===== src/rtl/ama_riscv_mul_pipe_pkg.sv =====
// Shared types for the pipelined multiplier: op encoding, register-file
// address type, partial-product bundle and the paired-destination helper.
package ama_riscv_mul_pipe_pkg;

  localparam int XLEN = 32;
  localparam int PP_W = 34;  // signed 17x17 product width

  typedef logic [4:0] rf_addr_t;

  typedef enum logic [2:0] {
    MUL    = 3'd0,
    MULH   = 3'd1,
    MULHSU = 3'd2,
    MULHU  = 3'd3,
    MUL_P  = 3'd4
  } mul_op_t;

  // [0]=lo*lo, [1]=lo*hi, [2]=hi*lo, [3]=hi*hi (a-half first)
  typedef logic [3:0][PP_W-1:0] pp_t;

  // Paired destination of a widening op is always the odd register of the pair
  function automatic rf_addr_t get_rdp(rf_addr_t rd);
    return rd | 5'd1;
  endfunction

endpackage


===== src/rtl/ama_riscv_mul_pipe_if.sv =====
// EXE-side request and MEM/WBK-side status/result bundle of the multiplier.
interface ama_riscv_mul_pipe_if;
  import ama_riscv_mul_pipe_pkg::*;

  logic             en;
  logic             flush_exe;
  logic             valid_exe;
  mul_op_t          mul_op_exe;
  logic [XLEN-1:0]  a_exe;
  logic [XLEN-1:0]  b_exe;
  rf_addr_t         rd_exe;

  logic             mult_inst_mem;
  rf_addr_t         rd_mem;
  logic             rd_we_mem;
  logic             rdp_we_mem;
  rf_addr_t         rd_wbk;
  logic             rd_we_wbk;
  logic             rdp_we_wbk;
  logic [XLEN-1:0]  res_wbk;
  logic [XLEN-1:0]  resp_wbk;

  modport master (
    output en, flush_exe, valid_exe, mul_op_exe, a_exe, b_exe, rd_exe,
    input  mult_inst_mem, rd_mem, rd_we_mem, rdp_we_mem,
           rd_wbk, rd_we_wbk, rdp_we_wbk, res_wbk, resp_wbk
  );

  modport slave (
    input  en, flush_exe, valid_exe, mul_op_exe, a_exe, b_exe, rd_exe,
    output mult_inst_mem, rd_mem, rd_we_mem, rdp_we_mem,
           rd_wbk, rd_we_wbk, rdp_we_wbk, res_wbk, resp_wbk
  );

endinterface


===== src/rtl/ama_riscv_mul_pp.sv =====
// Combinational 33x33 partial-product generator. Each operand is extended
// to 33b per op signedness, then split into a signed 17b upper half and a
// zero-extended 16b lower half, giving four signed 17x17 products.
module ama_riscv_mul_pp
  import ama_riscv_mul_pipe_pkg::*;
(
  input  logic [XLEN-1:0] a,
  input  logic [XLEN-1:0] b,
  input  mul_op_t         op,
  output pp_t             pp
);

  logic                   sa, sb;
  logic signed [PP_W-1:0] al, ah, bl, bh;

  // rs1 is signed for everything but MULHU; rs2 only for MUL/MULH/MUL_P
  always_comb begin
    sa = (op != MULHU);
    sb = (op == MUL) || (op == MULH) || (op == MUL_P);
  end

  assign al = $signed({18'b0, a[15:0]});
  assign bl = $signed({18'b0, b[15:0]});
  assign ah = $signed({{18{sa & a[31]}}, a[31:16]});
  assign bh = $signed({{18{sb & b[31]}}, b[31:16]});

  // Every true product fits in 34 signed bits, so truncation is exact
  assign pp[0] = al * bl;
  assign pp[1] = al * bh;
  assign pp[2] = ah * bl;
  assign pp[3] = ah * bh;

endmodule


===== src/rtl/ama_riscv_mul_pipe.sv =====
// 2-cycle pipelined multiplier spanning EXE->MEM->WBK. Partial products are
// registered into MEM, summed and selected into WBK. A mult in MEM is never
// forwarded, so only destination/we info is exposed from MEM.
module ama_riscv_mul_pipe
  import ama_riscv_mul_pipe_pkg::*;
(
  input logic                 clk,
  input logic                 rst_n,
  ama_riscv_mul_pipe_if.slave bus
);

  pp_t             pp_exe, pp_mem;
  logic            valid_mem;
  mul_op_t         op_mem;
  rf_addr_t        rd_mem_q;
  logic            rd_we_mem_c, rdp_we_mem_c;
  logic [63:0]     prod;

  rf_addr_t        rd_wbk_q;
  logic            rd_we_wbk_q, rdp_we_wbk_q;
  logic [XLEN-1:0] res_wbk_q, resp_wbk_q;

  ama_riscv_mul_pp u_pp (
    .a  (bus.a_exe),
    .b  (bus.b_exe),
    .op (bus.mul_op_exe),
    .pp (pp_exe)
  );

  // EXE->MEM stage register; flush kills the MEM valid even while stalled
  always_ff @(posedge clk or negedge rst_n) begin
    if (!rst_n) begin
      valid_mem <= 1'b0;
      op_mem    <= MUL;
      rd_mem_q  <= '0;
      pp_mem    <= '0;
    end else begin
      if (bus.flush_exe)  valid_mem <= 1'b0;
      else if (bus.en)    valid_mem <= bus.valid_exe;
      if (bus.en) begin
        op_mem   <= bus.mul_op_exe;
        rd_mem_q <= bus.rd_exe;
        pp_mem   <= pp_exe;
      end
    end
  end

  // MEM-stage write enables; rdp only exists for an even, non-x0 rd
  always_comb begin
    rd_we_mem_c  = valid_mem && (rd_mem_q != '0);
    rdp_we_mem_c = rd_we_mem_c && (op_mem == MUL_P) && (get_rdp(rd_mem_q) != rd_mem_q);
  end

  // 66b sum of shifted partial products, kept modulo 2^64
  always_comb begin
    prod = 64'({pp_mem[3], 32'b0})
         + 64'({{16{pp_mem[2][PP_W-1]}}, pp_mem[2], 16'b0})
         + 64'({{16{pp_mem[1][PP_W-1]}}, pp_mem[1], 16'b0})
         + 64'({{32{pp_mem[0][PP_W-1]}}, pp_mem[0]});
  end

  // MEM->WBK stage register: result select and write-enable hand-off
  always_ff @(posedge clk or negedge rst_n) begin
    if (!rst_n) begin
      rd_wbk_q     <= '0;
      rd_we_wbk_q  <= 1'b0;
      rdp_we_wbk_q <= 1'b0;
      res_wbk_q    <= '0;
      resp_wbk_q   <= '0;
    end else if (bus.en) begin
      rd_wbk_q     <= rd_mem_q;
      rd_we_wbk_q  <= rd_we_mem_c;
      rdp_we_wbk_q <= rdp_we_mem_c;
      res_wbk_q    <= ((op_mem == MUL) || (op_mem == MUL_P)) ? prod[31:0] : prod[63:32];
      resp_wbk_q   <= (op_mem == MUL_P) ? prod[63:32] : '0;
    end
  end

  assign bus.mult_inst_mem = valid_mem;
  assign bus.rd_mem        = rd_mem_q;
  assign bus.rd_we_mem     = rd_we_mem_c;
  assign bus.rdp_we_mem    = rdp_we_mem_c;
  assign bus.rd_wbk        = rd_wbk_q;
  assign bus.rd_we_wbk     = rd_we_wbk_q;
  assign bus.rdp_we_wbk    = rdp_we_wbk_q;
  assign bus.res_wbk       = res_wbk_q;
  assign bus.resp_wbk      = resp_wbk_q;

endmodule


===== src/flat_wrapper.sv =====
// flat-port wrapper written by rule: the top's interface ports become plain ports
module ama_riscv_mul_pipe_flat import ama_riscv_mul_pipe_pkg::*;
  (clk, rst_n, bus_en, bus_flush_exe, bus_valid_exe, bus_mul_op_exe, bus_a_exe, bus_b_exe, bus_rd_exe, bus_mult_inst_mem, bus_rd_mem, bus_rd_we_mem, bus_rdp_we_mem, bus_rd_wbk, bus_rd_we_wbk, bus_rdp_we_wbk, bus_res_wbk, bus_resp_wbk);
  ama_riscv_mul_pipe_if bus_i ();
  input logic clk;
  input logic rst_n;
  input wire logic [$bits(bus_i.en)-1:0] bus_en;
  input wire logic [$bits(bus_i.flush_exe)-1:0] bus_flush_exe;
  input wire logic [$bits(bus_i.valid_exe)-1:0] bus_valid_exe;
  input wire logic [$bits(bus_i.mul_op_exe)-1:0] bus_mul_op_exe;
  input wire logic [$bits(bus_i.a_exe)-1:0] bus_a_exe;
  input wire logic [$bits(bus_i.b_exe)-1:0] bus_b_exe;
  input wire logic [$bits(bus_i.rd_exe)-1:0] bus_rd_exe;
  output wire logic [$bits(bus_i.mult_inst_mem)-1:0] bus_mult_inst_mem;
  output wire logic [$bits(bus_i.rd_mem)-1:0] bus_rd_mem;
  output wire logic [$bits(bus_i.rd_we_mem)-1:0] bus_rd_we_mem;
  output wire logic [$bits(bus_i.rdp_we_mem)-1:0] bus_rdp_we_mem;
  output wire logic [$bits(bus_i.rd_wbk)-1:0] bus_rd_wbk;
  output wire logic [$bits(bus_i.rd_we_wbk)-1:0] bus_rd_we_wbk;
  output wire logic [$bits(bus_i.rdp_we_wbk)-1:0] bus_rdp_we_wbk;
  output wire logic [$bits(bus_i.res_wbk)-1:0] bus_res_wbk;
  output wire logic [$bits(bus_i.resp_wbk)-1:0] bus_resp_wbk;
  assign bus_i.en = bus_en;
  assign bus_i.flush_exe = bus_flush_exe;
  assign bus_i.valid_exe = bus_valid_exe;
  assign bus_i.mul_op_exe = bus_mul_op_exe;
  assign bus_i.a_exe = bus_a_exe;
  assign bus_i.b_exe = bus_b_exe;
  assign bus_i.rd_exe = bus_rd_exe;
  assign bus_mult_inst_mem = bus_i.mult_inst_mem;
  assign bus_rd_mem = bus_i.rd_mem;
  assign bus_rd_we_mem = bus_i.rd_we_mem;
  assign bus_rdp_we_mem = bus_i.rdp_we_mem;
  assign bus_rd_wbk = bus_i.rd_wbk;
  assign bus_rd_we_wbk = bus_i.rd_we_wbk;
  assign bus_rdp_we_wbk = bus_i.rdp_we_wbk;
  assign bus_res_wbk = bus_i.res_wbk;
  assign bus_resp_wbk = bus_i.resp_wbk;
  ama_riscv_mul_pipe u_core (.clk(clk), .rst_n(rst_n), .bus(bus_i));
endmodule

===== config.mk =====
export PLATFORM = asap7
export DESIGN_NAME = ama_riscv_mul_pipe_flat
export DESIGN_NICKNAME = d
export VERILOG_FILES = /design/src/rtl/ama_riscv_mul_pipe_pkg.sv /design/src/rtl/ama_riscv_mul_pipe_if.sv /design/src/rtl/ama_riscv_mul_pp.sv /design/src/rtl/ama_riscv_mul_pipe.sv /design/src/flat_wrapper.sv
export SDC_FILE = /design/constraint.sdc
export NUM_CORES = 2
export LEC_CHECK = 0
export BUFFER_PORTS_ARGS = -buffer_cell BUFx4_ASAP7_75t_R
export CAP_MARGIN = 20
export CORE_MARGIN = 1
export CORE_UTILIZATION = 45
export CORNER = BC
export CTS_CLUSTER_SIZE = 8
export DETAILED_ROUTE_END_ITERATION = 8
export PLACE_DENSITY = 0.6
export SLEW_MARGIN = 0
export SYNTH_ARGS = -nofsm -noshare
export SYNTH_HDL_FRONTEND = slang
export SYNTH_SLANG_ARGS = --single-unit

===== constraint.sdc =====
# times in ps, capacitances in fF
create_clock -name clk -period 2090 [get_ports clk]
set_clock_uncertainty 10 [all_clocks]
set_input_delay 104.5 -clock clk [delete_from_list [all_inputs] [get_ports clk]]
set_output_delay 104.5 -clock clk [all_outputs]
set_load 5 [all_outputs]

==> qor.csv <==
stage,metric,value,unit
routing,antenna_left,0,
synthesis,postSynthAreaPerCell,0.112,µm²
place,portBuffers,155,
routing,drt_iter0_markers,1213,
routing,wl_m2,6410,µm
synthesis,ys_warn_count,1,
clock_tree,cts_buffers,30,
setup_path,end_kind,register,
setup_path,crit_type,in -> reg,
timing,final-setup-viol-count,0,
timing,fmax,1.29,GHz
die,num_io_pins,156,
synthesis,synth_top_flop_cell,DFFASRHQNx1,
timing,hold_viol,0,
clock_tree,ctsHoldBuffers,0,
die,die_h,42.4,µm
place,place.gp.congestion,0.594,
grt,track_usage,0.115,
timing,final.min_clock_period,777,ps
timing,fin_crit_sh,0.372,
clock_tree,cts_setup_buffers,0,
synthesis,synth_cells,6529,
routing,wl_m3,8150,µm
layout,nNetsFinal,7632,
layout,n_antenna_cell,0,
job,maxCapViolCount,0,
synthesis,yosysMostFrequentCell,INVx1,
synthesis,synth_top_area_frac,0.264,
routing,first_pass_iters,7,
timing,final.setup.tns,0,ps
synthesis,synth_commonest_cells,"INVx1, AND2x2, FAx1",
setup_path,r2r_slack,1468,ps
timing,slew_viol_final,70,
place,dp_hpwl,13300,µm
die,die_w,42.4,µm
setup_path,worstPathRequired,2138,ps
run_status,violations,max-slew violations,
clock_tree,clk_pin_slew,8,ps
die,coreArea,1620,µm²
routing,viasPerCell,7.08,
synthesis,yosysUniqueCellTypes,48,
clock_tree,root_buffer,BUFx8,
grt,grt-ovfl-total,0,
synthesis,async_reset_ff_frac,1.00,
setup_path,cp_max_fo,28,
clock_tree,h-tree-depth,1,
synthesis,netlist_area,734,µm²
clock_tree,cts_resized,0,
clock_tree,clockBufferDepth,3,
routing,wl_m4,2140,µm
clock_tree,cts_sinks,212,
die,initial_core_util,0.452,
synthesis,yosys.area.top_type,FAx1,
synthesis,ys_seq_elements,212,
routing,post-route-drc-count,0,
min_path,min_path_type,reg -> reg,
grt,grt_pass1_vias,47100,
setup_path,startpoint_type,input pin,
die,dieArea,1800,µm²
routing,vias,49400,
synthesis,synth-seq-area-share,0.110,
routing,drt-wirelength-per-cell,2.44,µm
run_status,run_status,"finished, violations left",
setup_path,crit_arrival,825,ps
routing,wl,17000,µm
layout,syn2layout_area_growth,3.07,%
timing,tightest_slew,442,ps
layout,layout-drive-gt1-share,0.372,
timing,max-slew-margin-rel,-0.382,
grt,grt_pass1_wl,26500,µm
timing,rsz0062_at_grt,false,
grt,grt_max_degree,122,
synthesis,yosys-top-cells-area,"FAx1, AND2x2, DFFASRHQNx1, INVx1, XNOR2x2",
die,row_count,149,
clock_tree,cts_tree,built,
clock_tree,clock_latency,80,ps
-- final cells by class --
cell class                 instances  area (µm²)
fill                            8900         867
multi-input combinational       4236         552
sequential                       212        80.4
inverter                        1745        76.4
timing repair buffer             169        17.5
tap                              373        10.9
tie                              212        9.27
clock buffer                      30        9.19
clock inverter                     2       0.452
-- sequential cells by signal (all words and copies together), names as in the netlist --
register and cells:
u_core.bus.mult_inst_mem 1, u_core.bus.rd_mem 5, u_core.bus.rd_wbk 5, u_core.bus.rd_we_wbk 1
u_core.bus.rdp_we_wbk 1, u_core.bus.res_wbk 32, u_core.bus.resp_wbk 32, u_core.op_mem 3
u_core.pp_mem 132
-- cells in the final DEF (no fill, tap or decap), drive strengths merged, types with 130 or more instances in the layout --
| master | synthesis | routed |
|---|---|---|
| INV | 1745 | 1746 |
| AND2 | 1011 | 1011 |
| FA | 949 | 949 |
| XNOR2 | 374 | 374 |
| NAND2 | 359 | 359 |
| XOR2 | 248 | 248 |
| DFFASRHQN | 212 | 212 |
| TIEHI | 1 | 212 |
| OA21 | 209 | 209 |
| MAJ | 200 | 200 |
| BUF | 335 | 199 |
| AO21 | 149 | 149 |
| NOR2 | 146 | 146 |
| AND3 | 130 | 130 |
-- worst max-delay path: stages --
cell and delay (ps):
BUFx4 17, INVx1 11, NAND3x1 9, BUFx3 19
NAND2x1 32, XNOR2x2 29, NAND2x1 10, OR2x2 24
FAx1 92, INVx1 46, FAx1 68, XNOR2x2 29
XNOR2x2 27, FAx1 28, INVx1 14, FAx1 65
XNOR2x2 36, INVx1 9, NAND2x1 14, OR2x2 17
AO21x1 14, MAJx2 17, OA21x2 16, XNOR2x2 20
AO21x1 13
-- metrics by stage --
stage                     utilization  hold WS (ps)  worst slack [ps]  instances  area [µm²]
after global placement          0.460          28.5              1265       6946         746
after floorplan                     -          26.9              1309       6740         743
after CTS                       0.466          28.9              1334       6979         756
final                           0.466          28.8              1313       6979         756
after global routing            0.466          29.8              1291       6979         756
after detailed placement        0.460          28.7              1257       6947         746
-- per-layer routing --
layer / global-route usage / vias to the layer above / part of all wire
M6: 0.0000684 / 3 / 0.00018
M3: 0.229 / 3031 / 0.48
M7: 0.000245 / - / 0.00024
M4: 0.0341 / 178 / 0.13
M5: 0.0131 / 5 / 0.017
M1: - / 16800 / -
M2: 0.288 / 29400 / 0.38
-- kinds of logic after synthesis --
family                     share of synthesized area
buffers and inverters                          0.138
and+or+nand+nor                                0.228
adders and majority gates                      0.300
xor gates and xnor gates                       0.136
AOI/OAI and AO/OA                             0.0887
DFF                                            0.110
other                                      0.0000596
-- final timing paths --
check | start | to | depth (start not counted)
worst max-delay path | bus_mul_op_exe[2] | u_core.pp_mem[101] | 25
worst max register to register | u_core.pp_mem[17] | u_core.bus.res_wbk[29] | 26
worst min register to register | u_core.bus.resp_wbk[14] | u_core.bus.resp_wbk[14] | 1
max in group asynchronous | rst_n | u_core.pp_mem[42] | 2
worst min-delay path | u_core.bus.resp_wbk[14] | u_core.bus.resp_wbk[14] | 1
min in group asynchronous | rst_n | u_core.bus.resp_wbk[26] | 1
Power is not shown: default switching activity piles up to over one toggle a cycle in this logic, so the estimate is an artifact.
